### src/rtl/lutk_array_pkg.sv
// Shared types and size helpers for the K-input LUT array.
package lutk_array_pkg;

  typedef enum logic [1:0] {
    ST_IDLE    = 2'd0,
    ST_LOADING = 2'd1,
    ST_ACTIVE  = 2'd2
  } state_e;

  localparam int unsigned MIN_K = 2;
  localparam int unsigned MAX_K = 6;

  // Truth-table width of one K-input LUT.
  function automatic int unsigned tt_bits(input int unsigned k);
    return 32'd1 << k;
  endfunction

  // Chain slice owned by one LUT: truth table plus the REG mode bit.
  function automatic int unsigned slice_bits(input int unsigned k);
    return tt_bits(k) + 32'd1;
  endfunction

  // Total configuration chain length.
  function automatic int unsigned cfg_bits(input int unsigned k, input int unsigned n);
    return n * slice_bits(k);
  endfunction

endpackage

### src/rtl/lutk_array_cell.sv
// One K-input LUT: truth-table mux plus optional output register.
module lutk_cell
  import lutk_array_pkg::*;
#(
  parameter int unsigned K = 4
) (
  input  logic                  clk,
  input  logic                  rst,
  input  logic                  ena,
  input  logic                  clear_i,
  input  logic                  active_i,
  input  logic                  reg_i,
  input  logic [tt_bits(K)-1:0] tt_i,
  input  logic [K-1:0]          lut_in_i,
  output logic                  lut_o
);

  logic f_c;
  logic flop_d;
  logic flop_q;

  assign f_c = tt_i[lut_in_i];

  // Flop follows the LUT function only while active; a new load clears it.
  always_comb begin
    flop_d = 1'b0;
    if (!clear_i && active_i) begin
      flop_d = f_c;
    end
  end

  // Output register, frozen while the design is disabled.
  always_ff @(posedge clk) begin
    if (rst) begin
      flop_q <= 1'b0;
    end else if (ena) begin
      flop_q <= flop_d;
    end
  end

  // Pins stay low outside ACTIVE so partial tables never reach them.
  assign lut_o = active_i & (reg_i ? flop_q : f_c);

endmodule

### src/rtl/lutk_array.sv
// Array of NUM_LUTS K-input LUTs configured through a serial shift chain.
module lutk_array
  import lutk_array_pkg::*;
#(
  parameter int unsigned K        = 4,
  parameter int unsigned NUM_LUTS = 4
) (
  input  logic                  clk,
  input  logic                  rst,
  input  logic                  ena,
  input  logic                  cfg_load,
  input  logic                  cfg_valid,
  input  logic                  cfg_data,
  output logic                  cfg_out,
  output logic                  cfg_done,
  input  logic [NUM_LUTS*K-1:0] lut_in,
  output logic [NUM_LUTS-1:0]   lut_out
);

  localparam int unsigned TT_BITS  = tt_bits(K);
  localparam int unsigned SLICE    = slice_bits(K);
  localparam int unsigned CFG_BITS = cfg_bits(K, NUM_LUTS);
  localparam int unsigned CNT_W    = $clog2(CFG_BITS + 1);

  state_e              state_q;
  logic [CFG_BITS-1:0] chain_q;
  logic [CNT_W-1:0]    cnt_q;
  logic                done_q;
  logic                active_c;

  // Load FSM, bit counter and configuration chain.
  always_ff @(posedge clk) begin
    if (rst) begin
      state_q <= ST_IDLE;
      chain_q <= '0;
      cnt_q   <= '0;
      done_q  <= 1'b0;
    end else if (ena) begin
      case (state_q)
        ST_LOADING: begin
          if (cfg_load) begin
            // Restart keeps the chain; only the count starts over.
            cnt_q <= '0;
          end else if (cfg_valid) begin
            chain_q <= {chain_q[CFG_BITS-2:0], cfg_data};
            cnt_q   <= cnt_q + CNT_W'(1);
            if (cnt_q == CNT_W'(CFG_BITS - 1)) begin
              state_q <= ST_ACTIVE;
              done_q  <= 1'b1;
            end
          end
        end
        default: begin
          if (cfg_load) begin
            state_q <= ST_LOADING;
            cnt_q   <= '0;
            done_q  <= 1'b0;
          end
        end
      endcase
    end
  end

  assign active_c = (state_q == ST_ACTIVE);
  assign cfg_done = done_q;
  assign cfg_out  = chain_q[CFG_BITS-1];

  // One cell per LUT, each reading its own slice of the chain.
  for (genvar i = 0; i < NUM_LUTS; i++) begin : g_cell
    lutk_cell #(
      .K(K)
    ) u_cell (
      .clk     (clk),
      .rst     (rst),
      .ena     (ena),
      .clear_i (cfg_load),
      .active_i(active_c),
      .reg_i   (chain_q[i*SLICE + TT_BITS]),
      .tt_i    (chain_q[i*SLICE +: TT_BITS]),
      .lut_in_i(lut_in[i*K +: K]),
      .lut_o   (lut_out[i])
    );
  end

endmodule
### config.mk
export PLATFORM = ihp-sg13g2
export DESIGN_NAME = lutk_array
export DESIGN_NICKNAME = d
export VERILOG_FILES = /design/src/rtl/lutk_array_pkg.sv /design/src/rtl/lutk_array_cell.sv /design/src/rtl/lutk_array.sv
export SDC_FILE = /design/constraint.sdc
export NUM_CORES = 1
export LEC_CHECK = 0
export BUFFER_PORTS_ARGS = -buffer_cell sg13g2_buf_2
export CAP_MARGIN = 20
export CORE_ASPECT_RATIO = 1.75
export CORE_UTILIZATION = 45
export CTS_CLUSTER_DIAMETER = 200
export DETAILED_ROUTE_END_ITERATION = 6
export PLACE_DENSITY = 0.71
export SLEW_MARGIN = 20
export SYNTH_ARGS = -nofsm -noshare
export SYNTH_HDL_FRONTEND = slang
export SYNTH_SLANG_ARGS = --single-unit
### constraint.sdc
create_clock -name clk -period 1.2 [get_ports clk]
set_input_delay 0.06 -clock clk [delete_from_list [all_inputs] [get_ports clk]]
set_output_delay 0.06 -clock clk [all_outputs]
set_load 0.01 [all_outputs]
==> flow_summary.html, run 1 <==
<table>
<tr><th>Metric</th><th>Value</th></tr>
<tr><th colspan="2">Run status</th></tr>
<tr><td>Status</td><td>finished, violations left</td></tr>
<tr><td>Failing checks</td><td>max-fanout violations, negative setup slack</td></tr>
<tr><th colspan="2">Pwr</th></tr>
<tr><td>P_leak</td><td>0.495 uW</td></tr>
<tr><td>Areal power density over the cells</td><td>701 mW/mm^2</td></tr>
<tr><td>Max rail drop VDD</td><td>10.3 mV</td></tr>
<tr><th colspan="2">Global routing</th></tr>
<tr><td>Global-route wire length before repair</td><td>22.1 mm</td></tr>
<tr><td>Pin count of the biggest net entering global routing</td><td>17</td></tr>
<tr><td>GR Util All Layers</td><td>6.88%</td></tr>
<tr><td>Overflow left after global routing</td><td>0</td></tr>
<tr><td>Number of antenna violations at the first check in global routing</td><td>0</td></tr>
<tr><td>Vias in the first global route</td><td>3534</td></tr>
<tr><th colspan="2">Run</th></tr>
<tr><td>Maxcap violations</td><td>0</td></tr>
<tr><th colspan="2">Min path</th></tr>
<tr><td>Count of cells along the worst hold path</td><td>3</td></tr>
<tr><td>Worst min-delay path category</td><td>in -&gt; reg</td></tr>
<tr><td>Worst-case hold path end point</td><td>cnt_q[1]</td></tr>
<tr><td>Worst hold path startpoint</td><td>ena</td></tr>
<tr><th colspan="2">Detailed routing</th></tr>
<tr><td>Via/cell ratio</td><td>5.77</td></tr>
<tr><td>First-pass iteration count of the detailed router</td><td>5</td></tr>
<tr><td>Antenna viol nets, final</td><td>0</td></tr>
<tr><td>Metal4 WL</td><td>737 microns</td></tr>
<tr><td>Final WL</td><td>13.6 mm</td></tr>
<tr><td>Overall via count from detail_route</td><td>3647</td></tr>
<tr><td>Routed Metal2 length</td><td>8.13 mm</td></tr>
<tr><td># DRC</td><td>0</td></tr>
<tr><td>Routed wire per std cell</td><td>21.5 microns</td></tr>
<tr><td>DR iter-0 viols</td><td>176</td></tr>
<tr><td>Metal3 wire len</td><td>4.70 mm</td></tr>
<tr><th colspan="2">Worst setup path</th></tr>
<tr><td>Worst reg2reg startpoint</td><td>state_q[0]</td></tr>
<tr><td>Crit. End Element</td><td>output pin</td></tr>
<tr><td>Arrival time of the worst setup path</td><td>1170 ps</td></tr>
<tr><td>Setup slack of the most critical reg-to-reg path</td><td>70 ps</td></tr>
<tr><td>Critical-path maximum fanout</td><td>7</td></tr>
<tr><td>Reg-to-reg critical path endpoint</td><td>chain_q[32]</td></tr>
<tr><td>Kind of start point of the critical path</td><td>flop</td></tr>
<tr><td>CP required</td><td>1140 ps</td></tr>
<tr><td>Class of the most critical setup path</td><td>reg -&gt; out</td></tr>
<tr><td>Reg2reg path depth</td><td>6</td></tr>
<tr><th colspan="2">STA</th></tr>
<tr><td>Crit share post-route</td><td>103%</td></tr>
<tr><td>Crit path time final</td><td>1230 ps</td></tr>
<tr><td>Max-fanout violation count</td><td>1</td></tr>
<tr><td>Slew Limit Headroom</td><td>86.6%</td></tr>
<tr><td>Count of endpoints failing hold in the final timing report</td><td>0</td></tr>
<tr><td>RSZ-0062 raised after global routing</td><td>yes</td></tr>
<tr><td>Maximum clock frequency</td><td>0.812 GHz</td></tr>
<tr><td>Fin Setup TNS</td><td>-69.9 ps</td></tr>
<tr><td>Setup skew after layout</td><td>13.4 ps</td></tr>
<tr><td>Post-route setup slack</td><td>-32.0 ps</td></tr>
<tr><td>Final setup violating endpoints</td><td>4</td></tr>
<tr><td>Total count of max-transition violations in the final report</td><td>0</td></tr>
<tr><td>Worst-margin pin slew</td><td>335 ps</td></tr>
<tr><th colspan="2">Floorplan</th></tr>
<tr><td>Number of well taps</td><td>0</td></tr>
<tr><td>Die extent in y</td><td>210 microns</td></tr>
<tr><td>Number of core rows</td><td>45</td></tr>
<tr><td>IO Pins</td><td>28</td></tr>
<tr><td>Area of the core</td><td>0.0169 sq mm</td></tr>
<tr><td>Die area</td><td>0.0283 sq mm</td></tr>
<tr><td>Initial Util</td><td>46.5%</td></tr>
<tr><td>Die Wd</td><td>135 microns</td></tr>
<tr><th colspan="2">Layout</th></tr>
<tr><td>Post-layout nets</td><td>641</td></tr>
<tr><td>Syn-to-layout area delta</td><td>23.5%</td></tr>
<tr><td>Fraction of layout cells with a size suffix above 1</td><td>10.6%</td></tr>
<tr><td>FILL cells</td><td>936</td></tr>
<tr><td>Total inserted antenna cells</td><td>0</td></tr>
<tr><td>Area of all placed cells without fillers</td><td>0.00972 sq mm</td></tr>
<tr><th colspan="2">Synth</th></tr>
<tr><td>Top-area cell type share of the netlist area</td><td>50.5%</td></tr>
<tr><td>Post-synthesis mux area share</td><td>10.1%</td></tr>
<tr><td>Top area cells in the synthesized netlist</td><td>dfrbpq_1 50%, nand2_1 14%, a21oi_1 8.7%</td></tr>
<tr><td>Commonest register cell after synthesis</td><td>dfrbpq_1</td></tr>
<tr><td>Post-synth top area cell</td><td>dfrbpq_1</td></tr>
<tr><td>Post-synthesis instance area</td><td>0.00787 sq mm</td></tr>
<tr><td>Synth cell types</td><td>29</td></tr>
<tr><td>Sequential-to-total area share from yosys stat</td><td>50.5%</td></tr>
<tr><td>Synthesis Warnings</td><td>1</td></tr>
<tr><td>Largest family of logic cells by synthesized area</td><td>simple AND/OR/NAND/NOR gates</td></tr>
<tr><td>Instance count of the mapped netlist</td><td>474</td></tr>
<tr><td>Per-instance average area after synthesis</td><td>16.6 sq um</td></tr>
<tr><td>Simple-Gate Fraction of Synth Area</td><td>21.0%</td></tr>
<tr><td>Post-synthesis xor/xnor area fraction</td><td>0%</td></tr>
<tr><td>Register bit total from synthesis</td><td>81</td></tr>
<tr><td>Post-synthesis compound-gate area fraction</td><td>12.2%</td></tr>
<tr><th colspan="2">Placed design</th></tr>
<tr><td>Gp weighted congestion</td><td>0.458</td></tr>
<tr><td>Port Buffer Count</td><td>27</td></tr>
<tr><td>Estimated wirelength of the detail-placed design</td><td>10.3 mm</td></tr>
<tr><td>Setup WS pre-CTS</td><td>0.935 ps</td></tr>
<tr><td>Area after detailed placement</td><td>0.00868 sq mm</td></tr>
<tr><th colspan="2">Clock network</th></tr>
<tr><td>Later-pin clock latency in the skew report</td><td>300 ps</td></tr>
<tr><td>Clock tree root buffer cell</td><td>buf_8</td></tr>
<tr><td>Number of levels in the clock H-tree</td><td>4</td></tr>
<tr><td>Clock transition at the registers of the reported paths</td><td>30 ps</td></tr>
<tr><td>Clock tree from TritonCTS</td><td>done</td></tr>
<tr><td>Clock sink count</td><td>81</td></tr>
<tr><td>Inserted Clock Buffers</td><td>17</td></tr>
<tr><td>Bufs on Longest Clock Path</td><td>2</td></tr>
</table>
## how the worst max path moves through the flow
stage                          start     endpoint  slack [ps]
after floorplan           state_q[1]     cnt_q[5]         200
after global placement    state_q[0]   chain_q[0]         150
after detailed placement  state_q[0]  chain_q[65]         0.9
after CTS                 state_q[1]   lut_out[2]         -50
after global routing      state_q[1]   lut_out[3]        -120
final                     state_q[1]   lut_out[2]         -30
## state kept, by name (all words and copies together), names as in the netlist
register and flops:
chain_q 68, state_q 2, g_cell.u_cell.flop_q 4, cnt_q 7
## synth_stat cells (all sizes together), types with 2 or more instances
library cell,number
o21ai,2
nand2,148
nor2b,5
a21oi,75
nand3,13
a22oi,9
a221oi,4
nand2b,5
inv,12
nor3,8
buf,39
nor2,10
a21o,8
and2,7
mux4,8
dfrbpq,81
nor4,2
nand3b,7
mux2,27
## logic make-up (layout without fill, tap and decap cells)
| kind of cell | Yosys count | in the layout |
|---|---|---|
| multiplexers | 35 | 35 |
| AND/OR/NAND/NOR | 208 | 208 |
| AO/OA/AOI/OAI | 98 | 98 |
| buffers and inverters | 51 | 129 |
| flip-flops | 81 | 81 |
| other | 1 | 81 |
## cells in the final DEF (no fill, tap or decap), types with 9 or more instances in the layout
cell type	count
nand2_1	148
dfrbpq_1	81
tiehi	81
a21oi_1	75
buf_1	39
buf_2	34
mux2_1	27
inv_1	27
buf_16	16
nand3_1	13
a22oi_1	9
nor2_1	9
## cell type report
class / count / area [sq um] / area share, %
Timing Repair Buffer: 85 / 827 / 8.52
Inverter: 12 / 65.3 / 0.672
Multi-Input combinational cell: 341 / 3440 / 35.4
Tie cell: 81 / 588 / 6.05
Clock buffer: 17 / 749 / 7.71
Sequential cell: 81 / 3970 / 40.8
Clock inverter: 15 / 81.6 / 0.840
## critical path, cell delays in order, from the launching register on
cell,delay (ps)
dfrbpq_1,180
buf_2,90
nor2b_2,140
buf_8,110
nand3b_1,90
a21o_1,120
nand3_1,40
buf_2,90
## metal layers
layer,vias to the layer above,GRT usage [%],part of all wire [%]
Metal5,-,0,0.0074
Metal4,2,0.302,5.4
Metal3,139,8.60,35
Metal2,1607,19.8,60
Metal1,1899,-,-
## what timing repair did
item | 4_1_cts | 5_1_grt
pin swaps | 7 | 2
hold endpoints to repair | 6 | 0
gates cloned | 0 | 0
setup endpoints to repair | 12 | 22
gates resized for setup | 4 | 6
setup buffers | 5 | 6
hold buffers | 4 | 0
## per-stage QoR
stage | hold WS [ps] | util [%] | power [uW] | std cells
2_1_floorplan | 166 | - | 3850 | 554
3_3_place_gp | 248 | 51.3 | 3900 | 583
3_5_place_dp | 253 | 51.3 | 3900 | 585
4_1_cts | 34.0 | 57.0 | 6850 | 626
5_1_grt | 47.2 | 57.5 | 6990 | 632
6_report | 61.6 | 57.5 | 6810 | 632
## report_power, final
part | internal [uW] | switching [uW] | total (uW)
combinational | 97.4 | 127 | 224
clock | 2030 | 894 | 2920
sequential | 3660 | 1.90 | 3660
Note: power is estimated with default switching activity, not from simulation.
==> run 2, diff against run 1 <==
--- a/config.mk
+++ b/config.mk
@@ -11,7 +11,7 @@
 export CORE_UTILIZATION = 45
 export CTS_CLUSTER_DIAMETER = 200
 export DETAILED_ROUTE_END_ITERATION = 6
-export PLACE_DENSITY = 0.71
+export RECOVER_POWER = 25
 export SLEW_MARGIN = 20
 export SYNTH_ARGS = -nofsm -noshare
 export SYNTH_HDL_FRONTEND = slang
==> constraint.sdc (replaced) <==
create_clock -name clk -period 1.5 [get_ports clk]
set_input_delay 0.075 -clock clk [delete_from_list [all_inputs] [get_ports clk]]
set_output_delay 0.075 -clock clk [all_outputs]
set_load 0.01 [all_outputs]
==> flow_summary.html, run 2 (synthesis gave the netlist of run 1 again) <==
<table>
<tr><th>Metric</th><th>Value</th></tr>
<tr><th colspan="2">Detailed routing</th></tr>
<tr><td>Routed wire per std cell</td><td>21.7 microns</td></tr>
<tr><td>Overall via count from detail_route</td><td>3439</td></tr>
<tr><td>Final WL</td><td>13.4 mm</td></tr>
<tr><td>Routed Metal2 length</td><td>8.23 mm</td></tr>
<tr><td># DRC</td><td>0</td></tr>
<tr><td>DR iter-0 viols</td><td>189</td></tr>
<tr><td>Uppermost layer routed</td><td>Metal4</td></tr>
<tr><td>Via/cell ratio</td><td>5.57</td></tr>
<tr><td>Metal3 wire len</td><td>4.67 mm</td></tr>
<tr><td>Metal4 WL</td><td>500 microns</td></tr>
<tr><td>Antenna viol nets, final</td><td>0</td></tr>
<tr><td>First-pass iteration count of the detailed router</td><td>4</td></tr>
<tr><th colspan="2">Clock network</th></tr>
<tr><td>Bufs on Longest Clock Path</td><td>2</td></tr>
<tr><td>Clock tree from TritonCTS</td><td>done</td></tr>
<tr><td>Post CTS Setup Buffer Count</td><td>0</td></tr>
<tr><td>Later-pin clock latency in the skew report</td><td>290 ps</td></tr>
<tr><td>Clock transition at the registers of the reported paths</td><td>30 ps</td></tr>
<tr><td>Clock tree root buffer cell</td><td>buf_8</td></tr>
<tr><td>Resized cells post-CTS</td><td>0</td></tr>
<tr><td>Hold buffers post-CTS</td><td>3</td></tr>
<tr><td>Number of levels in the clock H-tree</td><td>4</td></tr>
<tr><td>Inserted Clock Buffers</td><td>17</td></tr>
<tr><td>Clock sink count</td><td>81</td></tr>
<tr><th colspan="2">Placed design</th></tr>
<tr><td>Placed Cells incl. Taps</td><td>582</td></tr>
<tr><td>Estimated wirelength of the detail-placed design</td><td>10.5 mm</td></tr>
<tr><td>Gp weighted congestion</td><td>0.481</td></tr>
<tr><td>Port Buffer Count</td><td>27</td></tr>
<tr><th colspan="2">Pwr</th></tr>
<tr><td>Overall power</td><td>5440 uW</td></tr>
<tr><td>Areal power density over the cells</td><td>576 mW/mm^2</td></tr>
<tr><td>P_leak</td><td>0.508 uW</td></tr>
<tr><td>Max rail drop VDD</td><td>6.36 mV</td></tr>
<tr><th colspan="2">Layout</th></tr>
<tr><td>Most frequent cells in the layout</td><td>148 x nand2_1, 81 x dfrbpq_1, 81 x tiehi, 75 x a21oi_1, 39 x buf_1</td></tr>
<tr><td>Fraction of layout cells with a size suffix above 1</td><td>7.62%</td></tr>
<tr><td>Most frequent standard cell in the layout excluding fill and tap cells</td><td>nand2_1</td></tr>
<tr><td>Largest registers</td><td>chain_q (68), cnt_q (7), g_cell.u_cell.flop_q (4)</td></tr>
<tr><td>Reg with most FFs</td><td>chain_q</td></tr>
<tr><td>Post-layout nets</td><td>626</td></tr>
<tr><td>Largest register FFs</td><td>68</td></tr>
<tr><td>Total inserted antenna cells</td><td>0</td></tr>
<tr><td>Count of non-filler cells in the finished layout</td><td>617</td></tr>
<tr><td>Syn-to-layout area delta</td><td>20.2%</td></tr>
<tr><th colspan="2">Worst setup path</th></tr>
<tr><td>Critical-path cell with the highest stage delay</td><td>nand3b_1</td></tr>
<tr><td>CP required</td><td>1660 ps</td></tr>
<tr><td>Crit path from</td><td>state_q[1]</td></tr>
<tr><td>Crit path top cell by count</td><td>buf_1</td></tr>
<tr><td>Cells traversed along the worst timing path</td><td>nand3b_1 -&gt; nor2_2 -&gt; buf_1 -&gt; buf_1 -&gt; nand2_1 -&gt; a21oi_1</td></tr>
<tr><td>Count of buffer and inverter cells on the critical path</td><td>2</td></tr>
<tr><td>Arrival time of the worst setup path</td><td>1500 ps</td></tr>
<tr><td>Critical-path maximum fanout</td><td>7</td></tr>
<tr><td>Class of the most critical setup path</td><td>reg -&gt; reg</td></tr>
<tr><td>Kind of start point of the critical path</td><td>flop</td></tr>
<tr><td>Gate family responsible for the most delay along the worst path</td><td>simple AND/OR/NAND/NOR gates</td></tr>
<tr><td>Crit. End Element</td><td>flop</td></tr>
<tr><td>Largest incremental delay on the critical path</td><td>250 ps</td></tr>
<tr><td>Worst reg2reg startpoint</td><td>state_q[1]</td></tr>
<tr><th colspan="2">Floorplan</th></tr>
<tr><td>Number of core rows</td><td>45</td></tr>
<tr><td>IO Pins</td><td>28</td></tr>
<tr><td>Die Wd</td><td>135 microns</td></tr>
<tr><td>Number of well taps</td><td>0</td></tr>
<tr><td>Initial Util</td><td>46.5%</td></tr>
<tr><td>Area of the core</td><td>0.0169 sq mm</td></tr>
<tr><td>Die extent in y</td><td>210 microns</td></tr>
<tr><td>Die area</td><td>0.0283 sq mm</td></tr>
<tr><th colspan="2">STA</th></tr>
<tr><td>Maximum clock frequency</td><td>0.751 GHz</td></tr>
<tr><td>Slew Limit Headroom</td><td>80.2%</td></tr>
<tr><td>Worst-margin pin slew</td><td>496 ps</td></tr>
<tr><td>Fin Setup TNS</td><td>0 ps</td></tr>
<tr><td>Max-fanout violation count</td><td>1</td></tr>
<tr><td>Count of endpoints failing hold in the final timing report</td><td>0</td></tr>
<tr><td>Crit path time final</td><td>1330 ps</td></tr>
<tr><td>Final setup violating endpoints</td><td>0</td></tr>
<tr><td>Total count of max-transition violations in the final report</td><td>0</td></tr>
<tr><td>Min Hold Slack</td><td>13.2 ps</td></tr>
<tr><td>Crit share post-route</td><td>88.8%</td></tr>
<tr><td>Setup skew after layout</td><td>4.50 ps</td></tr>
<tr><td>RSZ-0062 raised after global routing</td><td>no</td></tr>
<tr><th colspan="2">Global routing</th></tr>
<tr><td>Overflow left after global routing</td><td>0</td></tr>
<tr><td>Number of antenna violations at the first check in global routing</td><td>0</td></tr>
<tr><td>Pin count of the biggest net entering global routing</td><td>17</td></tr>
<tr><td>GR Util All Layers</td><td>6.88%</td></tr>
<tr><td>Vias in the first global route</td><td>3429</td></tr>
<tr><td>Global-route wire length before repair</td><td>21.9 mm</td></tr>
<tr><th colspan="2">Run status</th></tr>
<tr><td>Status</td><td>finished, violations left</td></tr>
<tr><td>Failing checks</td><td>max-fanout violations</td></tr>
<tr><th colspan="2">Run</th></tr>
<tr><td>Maxcap violations</td><td>0</td></tr>
<tr><th colspan="2">Min path</th></tr>
<tr><td>Worst min-delay path category</td><td>in -&gt; reg</td></tr>
<tr><td>Worst hold path startpoint</td><td>lut_in[6]</td></tr>
</table>
[run 2: power by group]
group          internal [uW]  switching, uW
clock network           1620            719
logic                   72.8           98.7
registers               2930           1.29
total                   4620            819
[run 2: cell type report]
| cell class | instances | area [sq um] |
|---|---|---|
| inverters | 12 | 65.3 |
| tie cells | 81 | 588 |
| clock buffers | 17 | 749 |
| multi-input cells | 341 | 3400 |
| clock inverters | 15 | 81.6 |
| flip-flops and latches | 81 | 3970 |
| fillers | 947 | 7450 |
| repair buffers | 70 | 606 |
[run 2: worst paths after layout]
path                                                end  cells after the start  slack (ps)
worst max-delay path                         chain_q[7]                      6         170
worst min-delay path            g_cell[1].u_cell.flop_q                      3          10
worst min register to register              chain_q[49]                      2         300
worst max register to register               chain_q[7]                      6         170
[run 2: metrics by stage]
stage	util (%)	instance area (sq um)	setup WS, ps
final	55.9	9450	168
after floorplan	-	8450	499
after CTS	56.0	9470	153
after global routing	55.9	9450	50.3
after detailed placement	50.8	8590	208
after global placement	50.8	8590	291
[run 2: tightest hold or removal path, stage by stage]
cell and delay (ps):
buf_2 70, nand3_1 40, nand3_1 70
[run 2: metal layers]
metal,up-vias,global-route usage [%]
Metal1,1874,-
Metal2,1503,19.9
Metal3,62,8.69
Metal4,0,0
Metal5,-,0
